$ cat config.mk
export PLATFORM = asap7
export DESIGN_NAME = cmd_issue_sequencer
export DESIGN_NICKNAME = d
export VERILOG_FILES = /design/src/rtl/cmd_issue_sequencer.sv
export SDC_FILE = /design/constraint.sdc
export NUM_CORES = 1
export LEC_CHECK = 0
export ABC_AREA = 1
export BUFFER_PORTS_ARGS = -buffer_cell BUFx4_ASAP7_75t_R
export CORE_MARGIN = 1
export CORE_UTILIZATION = 40
export CORNER = BC
export DETAILED_ROUTE_END_ITERATION = 8
export PLACE_DENSITY = 0.7
export SYNTH_ARGS = -nofsm -noshare
export SYNTH_HDL_FRONTEND = slang
export SYNTH_SLANG_ARGS = --single-unit
$ cat constraint.sdc
# times in ps, capacitances in fF
create_clock -name c0_ddr4_clk -period 250 [get_ports c0_ddr4_clk]
set_clock_uncertainty 20 [all_clocks]
set_input_delay 12.5 -clock c0_ddr4_clk [delete_from_list [all_inputs] [get_ports c0_ddr4_clk]]
set_output_delay 12.5 -clock c0_ddr4_clk [all_outputs]
set_load 0.5 [all_outputs]
$ cat src/rtl/cmd_issue_sequencer.sv
// Expands 128-bit PS command words into single-cycle DDR4 command requests
// with per-word repeat count and post-issue delay; exports a status word.
module cmd_issue_sequencer #(
   parameter int unsigned ROW_WIDTH   = 17,
   parameter int unsigned COL_WIDTH   = 10,
   parameter int unsigned DELAY_WIDTH = 16
) (
   input  logic                   c0_ddr4_clk,
   input  logic                   c0_ddr4_rst,
   input  logic [127:0]           S_AXIS_CMD_tdata,
   input  logic                   S_AXIS_CMD_tvalid,
   output logic                   S_AXIS_CMD_tready,
   output logic                   cmd_valid,
   input  logic                   cmd_ready,
   output logic [3:0]             cmd_op,
   output logic [1:0]             cmd_bg,
   output logic [1:0]             cmd_ba,
   output logic [ROW_WIDTH-1:0]   cmd_row,
   output logic [COL_WIDTH-1:0]   cmd_col,
   output logic [31:0]            states
);

   localparam logic [3:0] OP_NOP  = 4'd0;
   localparam logic [3:0] OP_RD   = 4'd4;
   localparam logic [3:0] OP_WR   = 4'd5;
   localparam logic [3:0] OP_ZQCS = 4'd7;
   localparam logic [3:0] OP_WAIT = 4'd8;

   typedef enum logic [1:0] {
      ST_IDLE  = 2'd0,
      ST_ISSUE = 2'd1,
      ST_DELAY = 2'd2,
      ST_ERR   = 2'd3
   } state_t;

   state_t                   r_state;
   logic                     r_valid;
   logic [3:0]               r_op;
   logic [1:0]               r_bg;
   logic [1:0]               r_ba;
   logic [ROW_WIDTH-1:0]     r_row;
   logic [COL_WIDTH-1:0]     r_col;
   logic [DELAY_WIDTH-1:0]   r_dly;
   logic [DELAY_WIDTH-1:0]   r_rep;
   logic [DELAY_WIDTH-1:0]   r_dcnt;
   logic                     r_more;
   logic                     r_err;
   logic [15:0]              r_count;
   logic [31:0]              r_states;

   logic [3:0]               w_op;
   logic [1:0]               w_bg;
   logic [1:0]               w_ba;
   logic [ROW_WIDTH-1:0]     w_row;
   logic [COL_WIDTH-1:0]     w_col;
   logic [DELAY_WIDTH-1:0]   w_delay;
   logic [DELAY_WIDTH-1:0]   w_rep;
   logic                     w_more;
   logic                     w_unused;

   assign w_op     = S_AXIS_CMD_tdata[127:124];
   assign w_bg     = S_AXIS_CMD_tdata[123:122];
   assign w_ba     = S_AXIS_CMD_tdata[121:120];
   assign w_row    = S_AXIS_CMD_tdata[102 +: ROW_WIDTH];
   assign w_col    = S_AXIS_CMD_tdata[92 +: COL_WIDTH];
   assign w_delay  = S_AXIS_CMD_tdata[76 +: DELAY_WIDTH];
   assign w_rep    = S_AXIS_CMD_tdata[60 +: DELAY_WIDTH];
   assign w_unused = ^{S_AXIS_CMD_tdata[59:0], S_AXIS_CMD_tdata[119:102+ROW_WIDTH]};

   // r_rep holds issues still owed after the current one
   assign w_more = (r_rep != '0);

   // Gated by reset so tready is low during reset and high as soon as it releases
   assign S_AXIS_CMD_tready = (r_state == ST_IDLE) && !c0_ddr4_rst;
   assign cmd_valid         = r_valid;
   assign cmd_op            = r_op;
   assign cmd_bg            = r_bg;
   assign cmd_ba            = r_ba;
   assign cmd_row           = r_row;
   assign cmd_col           = r_col;
   assign states            = r_states;

   always_ff @(posedge c0_ddr4_clk or posedge c0_ddr4_rst) begin
      if (c0_ddr4_rst) begin
         r_state  <= ST_IDLE;
         r_valid  <= 1'b0;
         r_op     <= '0;
         r_bg     <= '0;
         r_ba     <= '0;
         r_row    <= '0;
         r_col    <= '0;
         r_dly    <= '0;
         r_rep    <= '0;
         r_dcnt   <= '0;
         r_more   <= 1'b0;
         r_err    <= 1'b0;
         r_count  <= '0;
         r_states <= '0;
      end else begin
         r_states <= {r_count, 13'd0, r_err, r_state};
         unique case (r_state)
            ST_IDLE: begin
               if (S_AXIS_CMD_tvalid) begin
                  r_op   <= w_op;
                  r_bg   <= w_bg;
                  r_ba   <= w_ba;
                  r_row  <= w_row;
                  r_col  <= w_col;
                  r_dly  <= w_delay;
                  r_rep  <= w_rep;
                  r_more <= 1'b0;
                  if (w_op != OP_NOP && w_op <= OP_ZQCS) begin
                     r_valid <= 1'b1;
                     r_state <= ST_ISSUE;
                  end else if (w_op == OP_WAIT) begin
                     if (w_delay != '0) begin
                        r_dcnt  <= w_delay;
                        r_state <= ST_DELAY;
                     end
                  end else if (w_op != OP_NOP) begin
                     r_err   <= 1'b1;
                     r_state <= ST_ERR;
                  end
               end
            end
            ST_ISSUE: begin
               if (cmd_ready) begin
                  r_count <= r_count + 16'd1;
                  if (r_op == OP_RD || r_op == OP_WR) begin
                     r_col <= r_col + COL_WIDTH'(8);
                  end
                  r_more <= w_more;
                  if (w_more) begin
                     r_rep <= r_rep - DELAY_WIDTH'(1);
                  end
                  if (r_dly != '0) begin
                     r_dcnt  <= r_dly;
                     r_valid <= 1'b0;
                     r_state <= ST_DELAY;
                  end else if (!w_more) begin
                     r_valid <= 1'b0;
                     r_state <= ST_IDLE;
                  end
               end
            end
            ST_DELAY: begin
               if (r_dcnt <= DELAY_WIDTH'(1)) begin
                  if (r_more) begin
                     r_valid <= 1'b1;
                     r_state <= ST_ISSUE;
                  end else begin
                     r_state <= ST_IDLE;
                  end
               end else begin
                  r_dcnt <= r_dcnt - DELAY_WIDTH'(1);
               end
            end
            ST_ERR: begin
               r_state <= ST_IDLE;
            end
            default: begin
               r_state <= ST_IDLE;
            end
         endcase
      end
   end

endmodule

; ---- Word level (Yosys, flattened, before mapping)
; Cells that the tools add are included.
[word_totals]
regBits = 123
wordCells = 101
[op_classes]
n_bitwise = 2
eq_ne = 21
add_sub_neg = 4
reduce_logical = 20
n_lt_le_gt_ge = 2
n_mux = 38
[ops]
columns = cell, n
row1 = 16-bit two-way mux, 10
row2 = 16-bit one-hot mux with 3 select lines, 1
row3 = 16-bit nonzero test, 3
row4 = 16-bit one-hot mux with 2 select lines, 1
row5 = "16-bit by 1-bit subtractor with 16-bit output, second input constant", 2
row6 = 10-bit two-way mux, 3
row7 = 10-bit one-hot mux with 2 select lines, 1
row8 = 2-bit two-way mux, 9
row9 = "2-bit != test, second input constant", 9
row10 = "16-bit by 1-bit adder with 16-bit output, second input constant", 1
row11 = "16-bit by 1-bit <= comparator with 1-bit output, second input constant", 1
row12 = "10-bit by 4-bit adder with 10-bit output, second input constant", 1
row13 = 1-bit two-way mux, 10
row14 = "4-bit by 3-bit == test with 1-bit output, second input constant", 2
row15 = 2-bit one-hot mux with 4 select lines, 1
row16 = 4-bit AND reduction, 2
row17 = 8-bit AND reduction, 1
row18 = 7-bit AND reduction, 1
row19 = "2-bit by 1-bit != test with 1-bit output, second input constant", 3
row20 = 6-bit AND reduction, 1
row21 = 5-bit AND reduction, 1
row22 = "2-bit == test, second input constant", 2
row23 = "4-bit == test, second input constant", 1
row24 = "4-bit by 3-bit <= comparator with 1-bit output, second input constant", 1
row25 = 16 further kinds, 19

; ---- Longest topological paths before layout
; Gate-level depths: netlist of run 1.
[depth]
ltp_word = 6
depth_mapped = 11
ltp_nobuf = 9

; ---- Worst setup path after synthesis of run 1
; Ideal clock, no wire load.
[synth_path]
path_kind = reg-to-reg
startpoint = register r_rep[0]
endpoint = register r_rep[5]
path_buffers = 1
setup_time_ps = 14.9
path_slack_ps = 1.6
arrival_time_ps = 213.5
required_time_ps = 215.1
path_stages_with_launch = 10
cell_sequence = DFFASRHQNx1 > NAND2x1 > NOR2x1 > NAND2x2 > NOR2x2 > NAND3x1 > OAI21x1 > BUFx4f > AND2x2 > NOR2x1
[synth_via]
elab_chain_cells = 4
word_cells_on_any_way = 7
[synth_rtl]
columns = element, line_no
row1 = "start, declared", 44  ; logic [DELAY_WIDTH-1:0] r_rep;
row2 = "start signal, assigned", 110  ; r_rep <= w_rep;
row3 = "start signal, assigned", 134  ; r_rep <= r_rep - DELAY_WIDTH'(1);
row4 = 16-bit by 1-bit subtractor with 16-bit output, 134
row5 = 16-bit two-way mux, 133  ; if (w_more) begin
row6 = 16-bit two-way mux, 127  ; if (cmd_ready) begin
row7 = 16-bit one-hot mux with 2 select lines, 101  ; unique case (r_state)
; Parallel ways exist; a longest one is shown, timed or not. The select of a mux whose other input is x is not followed.
; A chain may end at the register's enable or synchronous reset.

; ---- Worst setup path after layout of run 1
[layout_path]
startpoint = register r_state[1]
endpoint = register r_dcnt[12]
[layout_via]
elab_chain_cells = 3
word_cells_on_any_way = 13
[layout_rtl]
columns = element, line_no
row1 = "start, declared", 36  ; state_t r_state;
row2 = "start signal, assigned", 85  ; r_state <= ST_IDLE;
row3 = "start signal, assigned", 114  ; r_state <= ST_ISSUE;
row4 = "start signal, assigned", 118  ; r_state <= ST_DELAY;
row5 = 2-bit == test (tied with other cells), 101
row6 = 2-bit != test (no line) (tied with other cells), n/a
row7 = 8-bit AND reduction (no line), n/a
row8 = "end signal, assigned", 117  ; r_dcnt <= w_delay;
row9 = "end signal, assigned", 137  ; r_dcnt <= r_dly;
row10 = "end signal, assigned", 155  ; r_dcnt <= r_dcnt - DELAY_WIDTH'(1);
row11 = "end, declared", 45  ; logic [DELAY_WIDTH-1:0] r_dcnt;
; Parallel ways exist; a longest one is shown, timed or not.

==> results of run 1 <==
[layer usage]
metal | GRT usage | routed length [µm]
M2 | 0.181 | 833
M3 | 0.175 | 1240
M4 | 0.0286 | 214
M5 | 0.0276 | 97
M6 | 0 | 0
M7 | 0 | 0
[area by class of cell]
type	instances	area, µm²	share of cell area
Multi-Input combinational cell	471	49.0	0.312
Sequential cell	123	46.6	0.297
Timing Repair Buffer	482	39.9	0.255
Inverter	133	6.09	0.0388
Tie cell	136	5.95	0.0379
Clock buffer	20	4.01	0.0256
Tap cell	118	3.44	0.0219
Clock inverter	12	1.84	0.0117
[stage by stage]
| stage | std cells | power, mW |
|---|---|---|
| detailed placement | 1139 | 3.83 |
| floorplan | 902 | 3.31 |
| global placement | 1139 | 3.81 |
| finish | 1495 | 5.08 |
| global route | 1495 | 5.26 |
| CTS | 1406 | 4.98 |
[worst max-delay path, delay by kind of cell, from the launching register on]
family / cells / cell delay [ps]
buffers and inverters: 4 / 68
and+or+nand+nor: 3 / 44
DFF: 1 / 42
AOI/OAI and AO/OA: 3 / 38
[synthesized netlist by cell type, drive strengths merged (11+ instances only)]
library cell / instances / area, µm²
DFFASRHQN: 123 / 46.6
XOR2: 22 / 3.53
AO21: 68 / 5.95
AO22: 12 / 1.57
INV: 133 / 6.07
AOI21: 29 / 3.38
AND2: 26 / 2.27
NAND2: 80 / 7.17
BUF: 39 / 3.24
OAI21: 64 / 7.46
OA21: 11 / 1.12
AND3: 11 / 0.962
NOR2: 113 / 10.2
[power groups by stage]
stage	clock [mW]	sequential, mW	combinational [mW]
final	0.852	1.44	2.79
after global routing	0.881	1.46	2.92
after CTS	0.857	1.43	2.69
after detailed placement	0	1.45	2.38
after global placement	0	1.44	2.36
after floorplan	0	1.44	1.87
[worst max-delay path by stage]
stage | start | to | slack, ps | cells after the start
global route | r_state[1] | r_dcnt[12] | 0.8 | 10
CTS | r_state[0] | cmd_col[5] | 3 | 11
global placement | r_rep[0] | r_rep[11] | 10 | 9
finish | r_state[1] | r_dcnt[12] | 9 | 10
floorplan | r_rep[0] | r_rep[5] | 2 | 9
detailed placement | r_rep[0] | r_rep[11] | 8 | 9
[state kept, by name, indices dropped and copies added (netlist names), 2 cells and up]
register	cells
cmd_bg	2
states	19
cmd_ba	2
cmd_col	10
r_rep	16
r_count	16
r_dcnt	16
cmd_row	17
r_state	2
r_dly	16
cmd_op	4
[cell families after synthesis]
logic type,count (synthesis)
simple gates,251
compound gates,196
buf+inv,172
flops,123
xor+xnor,24
other cells,2
[cell usage in the layout (no fill, tap or decap), types with 5 or more instances in the layout]
cell type    Yosys  final
OAI21x1         64     64
AOI21x1         29     29
TIEHIx1          1    123
XOR2x2          22     22
BUFx4            0    127
NAND2x1         77     74
INVx5            0      6
BUFx2           32    319
NAND2x2          3      6
OA22x2           5      5
NOR2x1         108    105
INVx1          127    126
OA21x2          11     11
AND2x2          26     26
DFFASRHQNx1    123    123
BUFx10           0     17
NOR2x2           5      8
AO22x1          12     12
TIELOx1          1     13
AO21x1          68     68
AND3x1          11     11
BUFx3            3     28
BUFx6f           1      8
NAND3x1          9      9
[timing repair]
action,in CTS,in global routing
endpoints found under the hold margin,216,53
setup buffers,0,5
hold buffers,235,84
gates resized for setup,0,7
setup endpoints to repair,0,44
==> results_dict.tcl, run 1 <==
set metrics [dict create \
    grt_pass1_wl_um 3630 \
    grt_max_degree 90 \
    dr_total_vias 8673 \
    grt_setup_unrepaired "false" \
    hold_path.class "input pin to register" \
    r2r_setup_slack_ps 9 \
    clock_latency_ps 63 \
    hold_viol_final 0 \
    place_area_um2 127 \
    holdWs_ps 1.60 \
    num-fill-cells 1209 \
    synth_compound_area_frac 0.203 \
    crit_required_ps 275 \
    period_minus_slack_ps 241 \
    min_path_cells 6 \
    ys_ff_latch 123 \
    synth_cell_types 37 \
    layout.nets 1496 \
    max_slew.worst_pin.slew_ps 108 \
    netlist_area_um2 105 \
    pwr-share-clk 0.168 \
    swShare 0.395 \
    firstDrtPassIters 4 \
    clock-sinks 123 \
    crit_path_end_kind "register" \
    final_cell_area_um2 157 \
    async_flop_share 1.00 \
    r2r_cells 10 \
    pwr-share-comb 0.549 \
    p_int_mw 3.07 \
    clk_pin_slew_worst_paths_ps 12 \
    critPathMaxFanout 16 \
    cp-start-kind "register" \
    ant_nets 0 \
    dp_slack_ps 8.14 \
    htree_levels 4 \
    cts_tree "done" \
    finalWorstSetupSlack_ps 9.34 \
    grt_pass1_vias 8152 \
    die_w_um 18.2 \
    gr-total-overflow 0 \
    wire_per_inst_um 1.59 \
    critical_path_class "register to register" \
    drcViolationCount 0 \
    die-area_um2 330 \
    timing.rr.start "r_state[1]" \
    synth_ff_type "DFFASRHQNx1" \
    synth_xor_area_frac 0.0368 \
    p_leak_nw 81.2 \
    coreArea_um2 257 \
    initial_core_util 0.407 \
    syn2layout_area_growth_pct 49.9 \
    fmax_mhz 4160 \
    synth-adder-area-share 0 \
    first_iter_violations 212 \
    gp_congestion 0.547 \
    fin_crit_sh 0.963 \
    path_cells "BUFx6f > INVx8 > NOR2x2 > INVx4 > OAI22x1 > NOR2x2 > NAND3x2 > BUFx3 > OAI21x1 > OAI21x1" \
    hpwl_um 1480 \
    groute.usage.overall 0.0842 \
    power_density_mw_per_mm2 32400 \
    vias_per_cell 5.80 \
    hold_end "cmd_col[9]" \
    synth-simple-area-share 0.225 \
    worst_slew_margin_rel 0.661 \
    tns_ps 0 \
    r2r-end "r_dcnt[12]" \
    status "completed" \
    hp-start "S_AXIS_CMD_tdata[101]" \
    synth_comb_area_leader "simple AND/OR/NAND/NOR gates" \
    routed_wl_um 2380 \
    seq_power_share 0.283 \
    seq_area_frac_synth 0.445 \
    ctsRootBufferMaster "BUFx4" \
    crit_arrival_ps 266 \
    rows 59 \
    synth_warnings 1 \
    io_buffers 126 \
    drv_cap 0 \
    utilization 0.610 \
    drive_above_1_share 0.442 \
    max_stage_delay_ps 42 \
    setup_viol 0 \
    power.switching_mw 2.01 \
    diodes 0 \
    cpMaxStageDelayCell "DFFASRHQNx1" \
    irDropWorstVdd_v 0.0129 \
    synthCells 768 \
    ios 201 \
    avgSynthCellArea_um2 0.136 \
    slew_violations 0 \
    cts_buffers 17 \
    cts.path.max_buffers 2 \
    die_height_um 18.2 \
]
(Power assumes the default switching activity.)
==> run 2: changes to the inputs <==
--- a/config.mk
+++ b/config.mk
@@ -8,10 +8,11 @@
 export ABC_AREA = 1
 export BUFFER_PORTS_ARGS = -buffer_cell BUFx4_ASAP7_75t_R
 export CORE_MARGIN = 1
-export CORE_UTILIZATION = 40
+export CORE_UTILIZATION = 51
 export CORNER = BC
+export CTS_BUF_LIST = BUFx2_ASAP7_75t_R
 export DETAILED_ROUTE_END_ITERATION = 8
-export PLACE_DENSITY = 0.7
+export PLACE_DENSITY = 0.84
 export SYNTH_ARGS = -nofsm -noshare
 export SYNTH_HDL_FRONTEND = slang
 export SYNTH_SLANG_ARGS = --single-unit
==> run 2 against run 1 <==
Effect of this change: the flow now finishes with violations (setup timing); highest routed layer unchanged; sequential cell count did not move; sequential share of layout area grew 0.30 points; wire length is 16% higher; maximum frequency decreased by 9.4%; first-iteration DRC count decreased by 11%; register-to-register slack got worse by 25 ps; worst hold slack better by 2.5 ps; combinational power increased by 2%; largest cell class unchanged; count of clock-buffer cells in the layout fell by 3; clock power shrank 41%; sequential power about the same.
==> results_dict.tcl, run 2 (synthesis results as in run 1) <==
set metrics [dict create \
    layout_commonest_cell "BUFx2" \
    ios 201 \
    hpwl_um 1500 \
    grt_setup_unrepaired "true" \
    r2r_setup_slack_ps -16 \
    fin_crit_sh 1.06 \
    utilization 0.776 \
    cts_buffers 17 \
    drv_cap 0 \
    cts_tree "done" \
    finalWorstSetupSlack_ps -15.5 \
    vias_per_cell 6.18 \
    layout.nets 1507 \
    rows 52 \
    crit_required_ps 278 \
    period_minus_slack_ps 266 \
    cp-start-kind "register" \
    die-area_um2 267 \
    ant_nets 0 \
    slew_violations 0 \
    diodes 0 \
    wire_per_inst_um 1.86 \
    gr-total-overflow 0 \
    clock_latency_ps 62 \
    io_buffers 126 \
    hold_viol_final 0 \
    first_iter_violations 188 \
    p_total_mw 4.80 \
    holdWs_ps 4.08 \
    coreArea_um2 200 \
    largest_register_ffs 19 \
    dr_total_vias 9225 \
    status "complete, but fails checks" \
    clock-sinks 123 \
    grt_pass1_wl_um 3820 \
    crit_arrival_ps 294 \
    grt_max_degree 90 \
    die_w_um 16.3 \
    layout_common_cells "345 x BUFx2, 126 x INVx1, 126 x BUFx4, 123 x DFFASRHQNx1, 123 x TIEHIx1" \
    p_leak_nw 78.9 \
    crit_path_end_kind "register" \
    routed_wl_um 2770 \
    groute.usage.overall 0.110 \
    cts.path.max_buffers 2 \
    gp_congestion 0.539 \
    initial_core_util 0.523 \
    clk_pin_slew_worst_paths_ps 30 \
    max_slew.worst_pin.slew_ps 172 \
    setup_viol 32 \
    firstDrtPassIters 4 \
    place_area_um2 126 \
    fmax_mhz 3770 \
    final_cell_area_um2 155 \
    grt_pass1_vias 8216 \
    htree_levels 4 \
    die_height_um 16.3 \
    drive_above_1_share 0.446 \
    drcViolationCount 0 \
    power_density_mw_per_mm2 30900 \
    tns_ps -251 \
    critPathMaxFanout 89 \
    violations "setup timing" \
    irDropWorstVdd_v 0.00937 \
    worst_slew_margin_rel 0.464 \
    syn2layout_area_growth_pct 48.4 \
    ctsRootBufferMaster "BUFx2" \
    hold_path.class "input pin to register" \
    critical_path_class "register to register" \
]
==> run 2: cell types whose count changed in the layout (fill, tap and decap cells not counted), moves of 2 or more <==
cell / delta
BUFx10: -17
BUFx12: -2
BUFx2: +26
BUFx3: +3
CKINVDCx6p67: +3
NAND2x1: +2
NAND2x2: -2
==> run 2: final timing paths <==
kind | startpoint | to | cells after the start
min in group asynchronous | c0_ddr4_rst | cmd_op[3] | 8
max reg2reg | r_state[1] | cmd_op[3] | 7
min reg2reg | r_err | states[2] | 1
max | r_state[1] | cmd_op[3] | 7
min | S_AXIS_CMD_tvalid | r_state[1] | 7
max in group asynchronous | c0_ddr4_rst | states[19] | 8
==> run 2: per-layer routing <==
metal,GRT usage,routed length (µm)
M3,0.241,1520
M4,0.0308,309
M7,0,0
M6,0,0
M2,0.228,831
M5,0.0340,106
==> run 2: stage by stage <==
step	instances	worst slack (ps)
CTS	1389	2.67
finish	1492	-15.5
detailed placement	1125	8.97
floorplan	902	1.64
global placement	1125	10.9
global route	1492	-7.86
==> run 2: worst max-delay path: stages, from the launching register on <==
cell and delay [ps]:
DFFASRHQNx1 50, BUFx6f 21, NAND2x2 18, NOR2x2 11, BUFx8 26, NOR2x1 21, AO21x1 17, BUFx2 15
==> run 2: timing repair <==
action,in CTS,in global routing
hold buffers,232,96
hold endpoints to repair,166,61
resized for setup,0,6
endpoints found under the setup margin,0,65
setup buffers,0,7
==> run 2: report_power, final <==
part / switching (mW) / internal, mW / leakage, nW / total, mW
registers: 0.295 / 1.16 / 14.2 / 1.45
logic: 1.42 / 1.42 / 62.6 / 2.85
clock network: 0.359 / 0.147 / 1.98 / 0.506
total: 2.08 / 2.72 / 78.9 / 4.80
==> run 2: area by class of cell <==
| type | instances | area (µm²) |
|---|---|---|
| clock inverter | 15 | 2.62 |
| tap | 104 | 3.03 |
| tie | 136 | 5.95 |
| sequential | 123 | 46.6 |
| inverter | 133 | 6.09 |
| multi-input combinational | 471 | 49.1 |
| fill | 772 | 44.8 |
| timing repair buffer | 493 | 40.7 |
| clock buffer | 17 | 1.24 |
==> run 3: changes to the inputs <==
--- a/config.mk
+++ b/config.mk
@@ -8,11 +8,11 @@
 export ABC_AREA = 1
 export BUFFER_PORTS_ARGS = -buffer_cell BUFx4_ASAP7_75t_R
 export CORE_MARGIN = 1
-export CORE_UTILIZATION = 51
+export CORE_UTILIZATION = 40
 export CORNER = BC
 export CTS_BUF_LIST = BUFx2_ASAP7_75t_R
 export DETAILED_ROUTE_END_ITERATION = 8
-export PLACE_DENSITY = 0.84
+export PLACE_DENSITY = 0.7
 export SYNTH_ARGS = -nofsm -noshare
 export SYNTH_HDL_FRONTEND = slang
 export SYNTH_SLANG_ARGS = --single-unit
==> run 3 against run 2 <==
Effect of this change: the flow now finishes without violations; first-iteration DRC count down 32%; combinational power about the same; worst hold slack worse by 1.1 ps; maximum frequency up 9.0%; sequential cell count unchanged; count of clock-buffer cells in the layout unchanged; die area up 24%; worst setup slack better by 22 ps; critical endpoint is now r_rep[5].
==> results_dict.tcl, run 3 (synthesis results as in run 1) <==
set metrics [dict create \
    status "completed" \
    hold_viol_final 0 \
    finalWorstSetupSlack_ps 6.51 \
    htree_levels 4 \
    clk_pin_slew_worst_paths_ps 30 \
    syn2layout_area_growth_pct 48.1 \
    p_leak_nw 78.7 \
    cts.path.max_buffers 2 \
    cpMaxStageDelayCell "DFFASRHQNx1" \
    crit_end "r_rep[5]" \
    path_common_cell "NOR2x1" \
    coreArea_um2 257 \
    worst_slew_margin_rel 0.579 \
    final_cell_count_no_fill 1505 \
    layout_common_cells "342 x BUFx2, 126 x INVx1, 126 x BUFx4, 123 x DFFASRHQNx1, 123 x TIEHIx1" \
    clock-sinks 123 \
    grt_setup_unrepaired "true" \
    crit_arrival_ps 273 \
    dr_total_vias 8742 \
    slew_violations 0 \
    final_cell_area_um2 155 \
    place_area_um2 127 \
    initial_core_util 0.407 \
    max_slew.worst_pin.slew_ps 135 \
    groute.usage.overall 0.0846 \
    r2r_setup_slack_ps 7 \
    r2r_cells 9 \
    dp_slack_ps 8.14 \
    diodes 0 \
    rows 59 \
    timing.rr.start "r_rep[0]" \
    critical_path_class "register to register" \
    cts_tree "done" \
    ctsRootBufferMaster "BUFx2" \
    irDropWorstVdd_v 0.0102 \
    layout.nets 1506 \
    die_height_um 18.2 \
    fin_crit_sh 0.974 \
    largest_register_ffs 19 \
    grt_pass1_wl_um 3650 \
    io_buffers 126 \
    grt_max_degree 90 \
    place_inst 1139 \
    firstDrtPassIters 4 \
    cp_top_family "simple AND/OR/NAND/NOR gates" \
    hpwl_um 1480 \
    drcViolationCount 0 \
    die_w_um 18.2 \
    cp-startpoint "r_rep[0]" \
    r2r-end "r_rep[5]" \
    period_minus_slack_ps 243 \
    wire_per_inst_um 1.62 \
    crit_required_ps 279 \
    cp-start-kind "register" \
    cts_buffers 17 \
    critPathMaxFanout 7 \
    grt_pass1_vias 8146 \
    first_iter_violations 128 \
    drv_cap 0 \
    critical_path_buf_inv_count 1 \
    gp_congestion 0.547 \
    fmax_mhz 4110 \
    crit_path_end_kind "register" \
    power_density_mw_per_mm2 30500 \
    max_stage_delay_ps 48 \
    layout_commonest_cell "BUFx2" \
    tns_ps 0 \
    holdWs_ps 3.02 \
    die-area_um2 330 \
    ant_nets 0 \
    routed_wl_um 2440 \
    hp-start "S_AXIS_CMD_tdata[72]" \
    drive_above_1_share 0.444 \
    ios 201 \
    clock_latency_ps 63 \
    cp.depth 9 \
    vias_per_cell 5.81 \
    setup_viol 0 \
    hold_path.class "input pin to register" \
    gr-total-overflow 0 \
    path_cells "NAND2x1 > NOR2x1 > NAND2x2 > NOR2x2 > NAND3x1 > OAI21x1 > BUFx6f > AND2x2 > NOR2x1" \
]
## run 3: cell types whose count changed in the layout (fill, tap and decap cells not counted), sizes merged
cell and delta:
CKINVDC -2, INV +2, BUF -1
## run 3: area by class of cell
| cell class | count | area, µm² |
|---|---|---|
| Clock buffer | 17 | 1.24 |
| Clock inverter | 15 | 2.01 |
| Fill cell | 1245 | 102 |
| Inverter | 133 | 6.09 |
| Multi-Input combinational cell | 471 | 48.9 |
| Sequential cell | 123 | 46.6 |
| Tap cell | 118 | 3.44 |
| Tie cell | 136 | 5.95 |
| Timing Repair Buffer | 492 | 40.8 |
## run 3: worst min path at each step
stage	endpoint	cells after the start
after CTS	r_rep[9]	5
after global routing	r_dly[3]	6
after floorplan	cmd_row[0]	1
final	r_rep[12]	8
after global placement	cmd_row[9]	2
after detailed placement	cmd_row[9]	2
## run 3: what timing repair did
item                                    4_1_cts  5_1_grt
setup buffers                                 0        9
hold endpoints to repair                    216       56
endpoints found under the setup margin        0       59
hold buffers                                235       90
gates resized for setup                       0        5
## run 3: power by group
part | switching, mW | internal (mW)
Sequential | 0.275 | 1.16
Combinational | 1.37 | 1.45
Clock | 0.340 | 0.137
Total | 1.99 | 2.74
## run 3: metrics by stage
stage	util	total power [mW]
after detailed placement	0.493	3.83
after CTS	0.572	4.58
after global routing	0.603	4.90
after global placement	0.493	3.81
after floorplan	-	3.31
final	0.603	4.73
## run 3: per-layer routing
metal	vias up	routed length, µm	GRT usage
M7	-	0	0
M4	98	231	0.0310
M6	0	0	0
M2	4686	839	0.179
M3	489	1290	0.179
M5	0	86	0.0245
M1	3469	-	-
## run 3: worst min-delay path, delay by kind of cell
family / cells / cell delay [ps]
buffers and inverters: 5 / 64
and+or+nand+nor: 1 / 7
AOI/OAI and AO/OA: 2 / 16
